`src/rtl/pkt_pkg.sv`:
```
// Shared definitions for the packet-triggered backscatter window controller:
// state encoding, default clock rate and a saturating counter helper.
package pkt_pkg;

  typedef enum logic [1:0] {
    IDLE    = 2'b00,
    MEASURE = 2'b01,
    GUARD   = 2'b10,
    WINDOW  = 2'b11
  } state_e;

  localparam int CNT_PER_US = 20;

  function automatic logic [15:0] sat_inc16(input logic [15:0] v);
    if (v == 16'hFFFF) begin
      return v;
    end else begin
      return v + 16'd1;
    end
  endfunction

endpackage

```
`src/rtl/pkt_tx_window.sv`:
```
// Measures each detected packet; a packet long enough opens a backscatter
// transmit window after a guard delay, a too-short one is flagged as rejected.
module pkt_tx_window #(
  parameter int CNT_PER_US = pkt_pkg::CNT_PER_US,
  parameter int MIN_PKT_US = 8,
  parameter int GUARD_US   = 10,
  parameter int WIN_US     = 100
) (
  input  logic       clk,
  input  logic       rst,
  input  logic       pkt_in,
  input  logic       enable,
  output logic       tx_en,
  output logic       tx_start,
  output logic       reject,
  output logic       busy,
  output logic [7:0] pkt_cnt
);
  import pkt_pkg::*;

  localparam logic [15:0] MIN_CYC   = 16'(CNT_PER_US * MIN_PKT_US);
  localparam logic [15:0] GUARD_CYC = 16'(CNT_PER_US * GUARD_US);
  localparam logic [15:0] WIN_CYC   = 16'(CNT_PER_US * WIN_US);

  state_e      state_r, state_n;
  logic        pkt_d_r;
  logic        rise_s;
  logic [15:0] len_cnt_r, len_cnt_n;
  logic [15:0] tmr_r, tmr_n;
  logic [7:0]  pkt_cnt_r, pkt_cnt_n;
  logic        tx_en_s, tx_start_s, reject_s, busy_s;
  logic        tx_en_r, tx_start_r, reject_r, busy_r;

  assign rise_s = pkt_in & ~pkt_d_r;

  // State, counters and the delayed packet level
  always_ff @(posedge clk or posedge rst) begin
    if (rst) begin
      state_r   <= IDLE;
      pkt_d_r   <= 1'b0;
      len_cnt_r <= 16'd0;
      tmr_r     <= 16'd0;
      pkt_cnt_r <= 8'd0;
    end else begin
      state_r   <= state_n;
      pkt_d_r   <= pkt_in;
      len_cnt_r <= len_cnt_n;
      tmr_r     <= tmr_n;
      pkt_cnt_r <= pkt_cnt_n;
    end
  end

  // Next-state logic; a disabled block falls back to IDLE from anywhere
  always_comb begin
    state_n   = state_r;
    len_cnt_n = len_cnt_r;
    tmr_n     = tmr_r;
    pkt_cnt_n = pkt_cnt_r;
    if (!enable) begin
      state_n   = IDLE;
      len_cnt_n = 16'd0;
      tmr_n     = 16'd0;
    end else begin
      case (state_r)
        IDLE: begin
          if (rise_s) begin
            state_n   = MEASURE;
            len_cnt_n = 16'd1;
          end else begin
            state_n = IDLE;
          end
        end
        MEASURE: begin
          if (pkt_in) begin
            len_cnt_n = sat_inc16(len_cnt_r);
          end else if (len_cnt_r >= MIN_CYC) begin
            state_n   = GUARD;
            tmr_n     = 16'd0;
            pkt_cnt_n = pkt_cnt_r + 8'd1;
          end else begin
            state_n   = IDLE;
            len_cnt_n = 16'd0;
          end
        end
        GUARD: begin
          // A new packet during the guard supersedes the pending window
          if (rise_s) begin
            state_n   = MEASURE;
            len_cnt_n = 16'd1;
            tmr_n     = 16'd0;
          end else if (tmr_r == GUARD_CYC - 16'd1) begin
            state_n = WINDOW;
            tmr_n   = 16'd0;
          end else begin
            tmr_n = tmr_r + 16'd1;
          end
        end
        WINDOW: begin
          if (tmr_r == WIN_CYC - 16'd1) begin
            state_n = IDLE;
            tmr_n   = 16'd0;
          end else begin
            tmr_n = tmr_r + 16'd1;
          end
        end
        default: begin
          state_n = IDLE;
          tmr_n   = 16'd0;
        end
      endcase
    end
  end

  // Output decode from the current state, gated so enable drops them at once
  always_comb begin
    tx_en_s    = enable & (state_r == WINDOW);
    tx_start_s = tx_en_s & (tmr_r == 16'd0);
    busy_s     = enable & (state_r != IDLE);
    reject_s   = enable & (state_r == MEASURE) & ~pkt_in & (len_cnt_r < MIN_CYC);
  end

  // Output registers; reset clears them without waiting for a clock
  always_ff @(posedge clk or posedge rst) begin
    if (rst) begin
      tx_en_r    <= 1'b0;
      tx_start_r <= 1'b0;
      reject_r   <= 1'b0;
      busy_r     <= 1'b0;
    end else begin
      tx_en_r    <= tx_en_s;
      tx_start_r <= tx_start_s;
      reject_r   <= reject_s;
      busy_r     <= busy_s;
    end
  end

  assign tx_en    = tx_en_r;
  assign tx_start = tx_start_r;
  assign reject   = reject_r;
  assign busy     = busy_r;
  assign pkt_cnt  = pkt_cnt_r;

endmodule

```
`config.mk`:
```
export PLATFORM = ihp-sg13g2
export DESIGN_NAME = pkt_tx_window
export DESIGN_NICKNAME = d
export VERILOG_FILES = /design/src/rtl/pkt_pkg.sv /design/src/rtl/pkt_tx_window.sv
export SDC_FILE = /design/constraint.sdc
export NUM_CORES = 1
export LEC_CHECK = 0
export ABC_AREA = 1
export BUFFER_PORTS_ARGS = -buffer_cell sg13g2_buf_2
export CORE_MARGIN = 22
export CORE_UTILIZATION = 40
export DETAILED_ROUTE_END_ITERATION = 12
export SLEW_MARGIN = 40
export SYNTH_ARGS = -nofsm -noshare
export SYNTH_HDL_FRONTEND = slang
export SYNTH_SLANG_ARGS = --single-unit
```
`constraint.sdc`:
```
create_clock -name clk -period 1.7 [get_ports clk]
set_input_delay 0 -clock clk [delete_from_list [all_inputs] [get_ports clk]]
set_output_delay 0 -clock clk [all_outputs]
set_load 0.01 [all_outputs]
```
==> results of run 1 <==
flip-flops by register name, indices dropped and copies added, names as in the netlist:
register   count
len_cnt_r     16
pkt_d_r        1
tx_en          1
state_r        2
reject         1
tx_start       1
busy           1
pkt_cnt        8
tmr_r         16
through the flow:
step / hold WS (ps) / instance area (sq um)
after floorplan: 32.2 / 4390
after global placement: 137 / 4640
after detailed placement: 137 / 4640
after CTS: 131 / 4810
after global routing: 130 / 4830
final: 121 / 4830
cells by family (layout without fill, tap and decap cells):
| kind of cell | count (synthesis) | after routing |
|---|---|---|
| AO/OA/AOI/OAI | 38 | 38 |
| XOR/XNOR | 6 | 6 |
| buffers and inverters | 58 | 104 |
| flip-flops | 47 | 47 |
| AND/OR/NAND/NOR | 157 | 157 |
layout make-up:
type	count	share of cell area
clock buffers	9	0.0270
clock inverters	1	0.00113
inverters	56	0.0631
multi-input cells	201	0.365
flip-flops and latches	47	0.477
repair buffers	38	0.0672
cell usage in the layout, fill, tap and decap left out, drive strengths merged:
cell type,Yosys,routed
nand2,69,69
inv,56,57
dfrbpq,47,47
buf,2,45
nor2,27,27
a21oi,25,25
nand3,20,20
nor3,16,16
o21ai,11,11
nand4,8,8
nand2b,7,7
nor4,5,5
xnor2,5,5
nor2b,2,2
a22oi,2,2
dlygate4sd3,0,2
nand3b,1,1
xor2,1,1
and2,1,1
and3,1,1
final timing paths:
path                                         from                         to  slack, ps  cells after the start
min                                           rst  len_cnt_r[10]$_DFFE_PP0P_        120                      2
max reg2reg                  tmr_r[1]$_DFFE_PP0P_      tmr_r[14]$_DFFE_PP0P_        120                     13
min reg2reg                pkt_cnt[7]$_DFFE_PP0P_     pkt_cnt[7]$_DFFE_PP0P_        280                      1
max in group asynchronous                     rst     pkt_cnt[2]$_DFFE_PP0P_       1160                      4
max                          tmr_r[1]$_DFFE_PP0P_      tmr_r[14]$_DFFE_PP0P_        120                     13
min in group clk           pkt_cnt[7]$_DFFE_PP0P_     pkt_cnt[7]$_DFFE_PP0P_        280                      1
timing repair:
action                     4_1_cts  5_1_grt
setup endpoints to repair        0        3
hold buffers                     2        0
gates resized for setup          0        1
hold endpoints to repair         3        0
setup buffers                    0        2
layer usage:
| metal | share of wire | up-vias |
|---|---|---|
| Metal5 | 0 | - |
| Metal4 | 0.012 | 0 |
| Metal3 | 0.46 | 15 |
| Metal2 | 0.53 | 881 |
| Metal1 | - | 1110 |
power by group through the flow:
stage               registers [mW]  clock network, mW  logic (mW)
floorplan                     1.55                  0       0.108
global placement              1.55                  0       0.157
detailed placement            1.55                  0       0.159
CTS                           1.53              0.451       0.163
global route                  1.53              0.488       0.182
finish                        1.53              0.430       0.160
==> impl_summary.txt, run 1 <==
----------------------------------------------------
[Detailed routing]
  Routed length on Metal3 ... 3.11 mm
  Vias per inst ... ~5.7
  Remaining antenna violation count ... 0
  DR iter-0 viols ... 100
  Router iterations before antenna repair ... 4
  Routed length on Metal4 ... approximately 82 microns
  Final wirelength ... 6.78 mm
  Remaining design rule violation count ... 0
  Avg WL per Cell ... a little under 20 microns
  Vias after detailed routing ... about 2000
  Routed Metal2 length ... roughly 3.6 mm

[STA]
  Time the final worst path needs with I/O delays and setup ... around 1600 ps
  Number of max-fanout violations in the final report ... 0
  Maximum frequency from static timing analysis ... 0.633 GHz
  Slew @ Worst Pin ... about 230 ps
  Final period utilization ... 0.929
  Worst Setup Slack, final ... around 120 ps
  Max-slew violation total from the final report ... 0
  Final hold violation count ... 0
  Final total negative setup slack ... 0 ps
  Worst clock skew on the final layout ... between 2 and 3 ps
  Setup violation total in the final timing report ... 0
  Rel. slew slack ... 0.910

[Power]
  Clock share of power ... 0.202
  Gate power share ... 0.075
  Int Pwr ... between 1.5 and 2 mW
  IR Drop Worst-Case VDD ... 4.72 mV
  Overall power after layout ... 2.13 mW
  Sequential share of power ... 0.722
  Sw Share ... 0.168
  Power Density ... approximately 440 nW/um^2
  Net Sw Power ... roughly 360 uW
  Static leakage ... 380 nW

[Clocking]
  Num CTS Buffers ... 9
  Clock buffer depth ... 2
  Later-pin clock latency in the skew report ... roughly 230 ps
  Maximum level of the CTS H-tree ... 3
  CTS Root Cell ... sg13g2_buf_4
  Clock slew at reported path FFs ... about 50 ps
  Clock sinks ... 47
  TritonCTS clock tree ... done

[Logic synthesis]
  Number of unique standard cell types used by synthesis ... 23
  Number of nets in the synthesized netlist ... 310
  Most instantiated flip-flop cell in the synthesis netlist ... sg13g2_dfrbpq_1
  Proportion of netlist area held by the largest area contributor ... 0.524
  Synthesized instance count ... roughly 310
  #FFs+latches synth ... 47
  Total number of yosys warnings ... 1
  Basic-gate share of the synthesized area counting and, or, nand and nor cells ... 0.301
  Multiplexer area fraction after synthesis ... 0
  Leading post-synthesis cells by instance count ... sg13g2_nand2_1, sg13g2_inv_1, sg13g2_dfrbpq_1
  Post-Syn Area per Cell ... between 10 and 15 sq um
  Synth Cell Area ... between 4000 and 5000 sq um
  Share of the synthesized netlist area taken by xor and xnor gates ... 0.0198
  Fraction of the mapped netlist area in compound gates ... 0.0793
  Largest family of logic cells by synthesized area ... simple AND/OR/NAND/NOR gates
  Cell accounting for the most synthesized area ... sg13g2_dfrbpq_1
  Largest cells by area after synthesis ... sg13g2_dfrbpq_1, sg13g2_nand2_1, sg13g2_inv_1, sg13g2_a21oi_1, sg13g2_nor2_1
  Cell with the most instances after synthesis ... sg13g2_nand2_1
  Sequential-to-total area share from yosys stat ... 0.524

[Die]
  Cell Rows ... 27
  I/O pins ... 16
  Tapcell count ... 0
  Die Span X ... 149 microns
  Floorplan die area ... about 22000 sq um
  Core area ... 10700 sq um
  Initial Utilization ... 0.411
  Die height ... roughly 150 microns

[Finish]
  Diode count ... 0
  Layout area overhead ... 9.95%
  Area occupied by registers ... ~2300 sq um
  Post-layout net count ... roughly 360
  Fraction of final layout cells with drive strength greater than 1 ... 0.0966
  Final std cells w/o fill ... 352
  Area taken by multi-input logic gates ... roughly 1800 sq um
  Fillcell total ... 659
  Final core utilization ... 0.452

[Setup path]
  Category of the critical setup timing path ... reg2reg
  Type of destination of the critical path ... flop
  Critical Path AT ... about 1700 ps
  Slowest cell on the critical path ... sg13g2_dfrbpq_1
  Family with the most delay on the worst path ... simple AND/OR/NAND/NOR gates
  Largest fanout on the critical path ... 4
  Longest individual stage delay on the worst path ... approximately 190 ps
  Req. time, crit path ... 1800 ps
  Startpoint types ... flop
  CP most frequent cell ... sg13g2_nand2_1
  Number of buffers and inverters on the critical path ... 3
  Chain of cells forming the critical path ... nand2_1, nor2_2, nand4_1, buf_2, nor3_2, nand2_1, inv_1, nand2_1, nor2_1, nand3_1, inv_1, a21oi_1, nor3_1

[Job]
  Max-cap violation count ... 0

[Global route]
  Global-route Metal4 utilization ... 0
  Most used routing layer in global routing ... Metal2
  Vias in the first global route ... approximately 2000
  Pin count of the biggest net entering global routing ... 9
  Global routing Metal2 resource utilization ... 0.108
  Global routing usage on Metal3 ... 0.0743
  Residual overflow from global routing ... 0
  Initial antenna violation count ... 0
  All-Layer GR Usage ... 0.0445
  First-pass GRT wire length ... 11.3 mm

[Outcome]
  Status ... finished clean

[Worst hold path]
  Worst Hold Class ... in2async

[Place]
  Setup slack after placement ... just over 100 ps
  Count of port buffers added during placement ... 15
  HPWL after detailed placement ... 5.28 mm
  Placed Cells incl. Taps ... between 300 and 400
  GP Congestion ... between 0.5 and 0.6

----------------------------------------------------
Note: power is estimated with default switching activity, not from simulation.
==> run 2, diff against run 1 <==
--- a/config.mk
+++ b/config.mk
@@ -9,6 +9,7 @@
 export BUFFER_PORTS_ARGS = -buffer_cell sg13g2_buf_2
 export CORE_MARGIN = 22
 export CORE_UTILIZATION = 40
+export CTS_BUF_LIST = sg13g2_buf_8
 export DETAILED_ROUTE_END_ITERATION = 12
 export SLEW_MARGIN = 40
 export SYNTH_ARGS = -nofsm -noshare
==> impl_summary.txt, run 2 (synthesis gave the netlist of run 1 again) <==
----------------------------------------------------
[Place]
  Count of port buffers added during placement ... 15
  Placed Cells incl. Taps ... about 340
  Area after DPL ... between 4000 and 5000 sq um
  HPWL after detailed placement ... approximately 5.3 mm
  GP Congestion ... about 0.5
  Setup slack after placement ... a little over 100 ps

[Power]
  Sequential share of power ... 0.653
  Net Sw Power ... a little under 400 uW
  IR Drop Worst-Case VDD ... 4.08 mV
  Int Pwr ... 1.97 mW
  Static leakage ... approximately 380 nW
  Clock share of power ... 0.279
  Overall power after layout ... around 2.4 mW
  Sw Share ... 0.166
  Power Density ... between 400 and 500 nW/um^2
  Gate power share ... 0.067

[STA]
  Number of max-fanout violations in the final report ... 0
  Final total negative setup slack ... 0 ps
  Setup violation total in the final timing report ... 0
  Time the final worst path needs with I/O delays and setup ... 1570 ps
  Worst Setup Slack, final ... 129 ps
  Rel. slew slack ... 0.908
  Final period utilization ... 0.924
  Worst clock skew on the final layout ... ~1.4 ps
  Max-slew violation total from the final report ... 0
  Slew @ Worst Pin ... roughly 230 ps
  Final hold slack ... 8.93 ps
  Maximum frequency from static timing analysis ... around 0.64 GHz
  Final hold violation count ... 0

[Finish]
  Fraction of final layout cells with drive strength greater than 1 ... 0.0969
  Final core utilization ... 0.459
  Diode count ... 0
  Leading cell types in the layout, fill and taps excluded ... sg13g2_nand2_1, sg13g2_inv_1, sg13g2_dfrbpq_1
  Post-layout net count ... ~360
  Most frequent standard cell in the layout excluding fill and tap cells ... sg13g2_nand2_1
  Layout area overhead ... 11.4%
  Fillcell total ... 654
  Final std cells w/o fill ... 351
  Finished layout cell area ... between 4000 and 5000 sq um

[Setup path]
  Largest fanout on the critical path ... 4
  Endpoint of the most critical register-to-register path ... tmr_r[14]$_DFFE_PP0P_
  Worst reg2reg startpoint ... tmr_r[1]$_DFFE_PP0P_
  CP most frequent cell ... sg13g2_nand2_1
  Req. time, crit path ... roughly 1700 ps
  Logic depth of the worst register-to-register path ... 13
  Slowest cell on the critical path ... sg13g2_dfrbpq_1
  Startpoint types ... flop
  Longest individual stage delay on the worst path ... 180 ps
  Critical Path AT ... roughly 1600 ps
  Register-to-register setup slack ... 130 ps
  Type of destination of the critical path ... flop
  Category of the critical setup timing path ... reg2reg
  Chain of cells forming the critical path ... nand2_1, nor2_2, nand4_1, buf_2, nor3_2, nand2_1, inv_1, nand2_1, nor2_1, nand3_1, inv_1, a21oi_1, nor3_1

[Global route]
  Vias in the first global route ... between 2000 and 2500
  Pin count of the biggest net entering global routing ... 9
  All-Layer GR Usage ... 0.0445
  Initial antenna violation count ... 0
  Residual overflow from global routing ... 0
  First-pass GRT wire length ... between 10 and 15 mm

[Clocking]
  Clock sinks ... 47
  Later-pin clock latency in the skew report ... ~170 ps
  CTS Root Cell ... sg13g2_buf_8
  TritonCTS clock tree ... done
  Num CTS Buffers ... 9
  Maximum level of the CTS H-tree ... 3
  Clock slew at reported path FFs ... roughly 30 ps
  Clock buffer depth ... 2

[Detailed routing]
  Remaining antenna violation count ... 0
  Router iterations before antenna repair ... 4
  Routed length on Metal3 ... 3.10 mm
  Final wirelength ... a little under 7 mm
  Remaining design rule violation count ... 0
  Avg WL per Cell ... slightly below 20 microns
  DR iter-0 viols ... between 90 and 100
  Routed Metal2 length ... roughly 3.7 mm
  Vias after detailed routing ... 1982
  Vias per inst ... roughly 5.6
  Routed length on Metal4 ... 57 microns

[Worst hold path]
  Worst Hold Class ... in2reg
  Launch point of the worst hold path ... enable
  Endpoint of the worst hold path ... busy$_DFF_PP0_
  Count of cells along the worst hold path ... 3

[Die]
  Core area ... around 11000 sq um
  Tapcell count ... 0
  Initial Utilization ... 0.411
  I/O pins ... 16
  Die Span X ... 149 microns
  Floorplan die area ... between 20000 and 25000 sq um
  Cell Rows ... 27
  Die height ... between 100 and 150 microns

[Job]
  Max-cap violation count ... 0

[Outcome]
  Status ... finished clean

----------------------------------------------------
==> run 2: cell types whose count changed in the layout (fill, tap and decap cells not counted), sizes merged <==
cell	previous run	this run
dlygate4sd3	2	1
==> run 2: worst max-delay path: cells and delay by family (launching register included) <==
kind	cells	cell delay, ps
buf+inv	3	280
compound gates	1	80
flops	1	180
simple gates	9	890
==> run 2: worst max-delay path by stage <==
stage,startpoint,endpoint,slack [ps],cells past startpoint
5_1_grt,tmr_r[1]$_DFFE_PP0P_,tmr_r[14]$_DFFE_PP0P_,-20,13
3_5_place_dp,tmr_r[1]$_DFFE_PP0P_,tmr_r[14]$_DFFE_PP0P_,100,12
6_report,tmr_r[1]$_DFFE_PP0P_,tmr_r[14]$_DFFE_PP0P_,130,13
3_3_place_gp,tmr_r[1]$_DFFE_PP0P_,tmr_r[14]$_DFFE_PP0P_,150,12
2_1_floorplan,len_cnt_r[1]$_DFFE_PP0P_,len_cnt_r[0]$_DFFE_PP0P_,280,11
4_1_cts,tmr_r[1]$_DFFE_PP0P_,tmr_r[14]$_DFFE_PP0P_,100,12
==> run 2: cell type report <==
class                   count  area (sq um)  area share
clock inverters             1          5.44     0.00111
repair buffers             37           308      0.0630
clock buffers               9           212      0.0433
multi-input cells         201          1760       0.360
flip-flops and latches     47          2300       0.470
inverters                  56           305      0.0622
==> run 2: what timing repair did <==
action,CTS,global route
setup endpoints to repair,0,3
endpoints found under the hold margin,2,0
resized for setup,0,1
setup buffers,0,2
hold buffers,1,0
==> run 2: power groups by stage <==
| stage | Combinational [mW] | Sequential (mW) | Clock, mW |
|---|---|---|---|
| finish | 0.159 | 1.54 | 0.659 |
| global route | 0.181 | 1.54 | 0.714 |
| CTS | 0.162 | 1.54 | 0.678 |
| detailed placement | 0.159 | 1.55 | 0 |
| global placement | 0.157 | 1.55 | 0 |
| floorplan | 0.108 | 1.55 | 0 |
==> run 2: layer usage <==
metal / track usage / vias up / part of all wire
Metal5: 0 / - / 0
Metal4: 0 / 0 / 0.0083
Metal3: 0.0738 / 15 / 0.45
Metal2: 0.108 / 860 / 0.54
Metal1: - / 1107 / -
==> run 3, diff against run 2 <==
--- a/config.mk
+++ b/config.mk
@@ -6,11 +6,12 @@
 export NUM_CORES = 1
 export LEC_CHECK = 0
 export ABC_AREA = 1
-export BUFFER_PORTS_ARGS = -buffer_cell sg13g2_buf_2
+export BUFFER_PORTS_ARGS = -buffer_cell sg13g2_buf_4
 export CORE_MARGIN = 22
 export CORE_UTILIZATION = 40
 export CTS_BUF_LIST = sg13g2_buf_8
 export DETAILED_ROUTE_END_ITERATION = 12
+export SETUP_SLACK_MARGIN = 0.4
 export SLEW_MARGIN = 40
 export SYNTH_ARGS = -nofsm -noshare
 export SYNTH_HDL_FRONTEND = slang
==> constraint.sdc (replaced) <==
create_clock -name clk -period 1.3 [get_ports clk]
set_input_delay 0 -clock clk [delete_from_list [all_inputs] [get_ports clk]]
set_output_delay 0 -clock clk [all_outputs]
set_load 0.01 [all_outputs]
==> impl_summary.txt, run 3 (synthesis gave the netlist of run 1 again) <==
----------------------------------------------------
[Die]
  Floorplan die area ... between 20000 and 25000 sq um
  Die height ... 149 microns
  Initial Utilization ... 0.411
  Die Span X ... between 100 and 150 microns
  Core area ... about 11000 sq um
  I/O pins ... 16
  Tapcell count ... 0
  Cell Rows ... 27

[Finish]
  Most frequent standard cell in the layout excluding fill and tap cells ... sg13g2_buf_1
  Area taken by multi-input logic gates ... ~2100 sq um
  Fillcell total ... between 500 and 600
  Final core utilization ... 0.597
  Diode count ... 0
  Layout area overhead ... 45.0%
  Leading cell types in the layout, fill and taps excluded ... sg13g2_buf_1, sg13g2_inv_1, sg13g2_nand2_2
  Post-layout net count ... 459
  Fraction of final layout cells with drive strength greater than 1 ... 0.354
  Area occupied by registers ... between 2000 and 2500 sq um

[Outcome]
  Status ... finished, violations left
  Violations in the final reports ... negative setup slack

[STA]
  Slew @ Worst Pin ... 255 ps
  Worst Setup Slack, final ... -71.9 ps
  Unrepaired setup endpoints after global routing ... true
  Rel. slew slack ... 0.898
  Final hold violation count ... 0
  Setup violation total in the final timing report ... 17
  Final total negative setup slack ... -871 ps
  Worst clock skew on the final layout ... about 4.5 ps
  Maximum frequency from static timing analysis ... 0.729 GHz
  Number of max-fanout violations in the final report ... 0
  Max-slew violation total from the final report ... 0
  Time the final worst path needs with I/O delays and setup ... approximately 1400 ps
  Final period utilization ... 1.06

[Clocking]
  Later-pin clock latency in the skew report ... 170 ps
  Clock sinks ... 47
  Maximum level of the CTS H-tree ... 3
  Clock slew at reported path FFs ... roughly 30 ps
  TritonCTS clock tree ... done
  CTS Root Cell ... sg13g2_buf_8
  Num CTS Buffers ... 9
  Clock buffer depth ... 2

[Detailed routing]
  Remaining design rule violation count ... 0
  Avg WL per Cell ... roughly 20 microns
  Remaining antenna violation count ... 0
  Vias per inst ... roughly 5.5
  Router iterations before antenna repair ... 4
  Vias after detailed routing ... about 2500
  Final wirelength ... 9.20 mm
  DR iter-0 viols ... between 100 and 150

[Global route]
  Vias in the first global route ... 2570
  Pin count of the biggest net entering global routing ... 9
  Initial antenna violation count ... 0
  Residual overflow from global routing ... 0
  First-pass GRT wire length ... between 10 and 15 mm
  All-Layer GR Usage ... 0.0571

[Place]
  Setup slack after placement ... -63.0 ps
  GP Congestion ... about 0.49
  HPWL after detailed placement ... 5.63 mm
  Count of port buffers added during placement ... 15

[Setup path]
  Startpoint types ... flop
  Critical Path AT ... 1430 ps
  Register-to-register setup slack ... -70 ps
  Worst reg2reg startpoint ... len_cnt_r[1]$_DFFE_PP0P_
  Termination of the worst setup path ... len_cnt_r[13]$_DFFE_PP0P_
  Endpoint of the most critical register-to-register path ... len_cnt_r[13]$_DFFE_PP0P_
  Req. time, crit path ... about 1400 ps
  Crit path from ... len_cnt_r[1]$_DFFE_PP0P_
  Category of the critical setup timing path ... reg2reg
  Largest fanout on the critical path ... 3
  Type of destination of the critical path ... flop
  Logic depth of the worst register-to-register path ... 11

[Power]
  IR Drop Worst-Case VDD ... 4.01 mV
  Clock share of power ... 0.267
  Static leakage ... 313 nW
  Sequential share of power ... 0.598
  Overall power after layout ... ~3.4 mW
  Net Sw Power ... 639 uW
  Sw Share ... 0.188
  Gate power share ... 0.135
  Int Pwr ... roughly 2.8 mW
  Power Density ... approximately 530 nW/um^2

[Job]
  Max-cap violation count ... 0

[Worst hold path]
  Worst Hold Class ... in2async

----------------------------------------------------
## run 3: changes by cell type in the layout (fill, tap and decap cells not counted), sizes merged
| cell | before | now |
|---|---|---|
| dlygate4sd3 | 1 | 2 |
| buf | 45 | 147 |
| inv | 57 | 63 |
## run 3: area by class of cell
type                    count  area share
inverters                  56      0.0544
clock inverters             7     0.00598
flip-flops and latches     47       0.367
repair buffers            140       0.210
multi-input cells         201       0.330
clock buffers               9      0.0333
## run 3: power groups by stage
stage	clock network, mW	registers, mW	logic [mW]
finish	0.904	2.03	0.459
global route	0.973	2.03	0.494
CTS	0.921	2.02	0.406
detailed placement	0	2.04	0.263
global placement	0	2.04	0.258
floorplan	0	2.04	0.161
## run 3: worst min path at each step
stage / end / slack (ps) / cells after the start
after floorplan: pkt_d_r$_DFF_PP0_ / 30 / 0
after global placement: pkt_d_r$_DFF_PP0_ / 130 / 1
after detailed placement: pkt_d_r$_DFF_PP0_ / 130 / 1
after CTS: len_cnt_r[15]$_DFFE_PP0P_ / 80 / 2
after global routing: len_cnt_r[15]$_DFFE_PP0P_ / 80 / 2
final: tmr_r[12]$_DFFE_PP0P_ / 80 / 2
## run 3: routing by layer
layer   GRT usage  wire [microns]  up-vias
Metal1          -               -     1329
Metal2      0.144            4840     1112
Metal3     0.0908            3910       66
Metal4          0             428        3
Metal5          0              22        -
## run 3: timing repair
item                                   4_1_cts  5_1_grt
pin swaps                                   31       27
hold buffers                                 2        0
setup buffers                               54       19
cloned                                       0        0
setup endpoints to repair                   43       44
endpoints found under the hold margin        3        0
resized for setup                           60       32
## run 3: metrics by stage
step	hold slack (ps)	instances	instance area (sq um)
floorplan	32.2	306	4550
global placement	127	369	5140
detailed placement	127	369	5140
CTS	78.1	441	6120
global route	77.5	460	6370
finish	83.1	460	6370
## run 3: critical path: stages, from the launching register on
cell	delay, ps
sg13g2_dfrbpq_2	190
sg13g2_nand2_2	60
sg13g2_nor3_2	90
sg13g2_nand4_1	160
sg13g2_nor3_2	110
sg13g2_nand4_1	150
sg13g2_nor3_2	110
sg13g2_nand3_1	120
sg13g2_nand2_2	80
sg13g2_buf_2	100
sg13g2_nand2_2	50
sg13g2_nand2_2	30
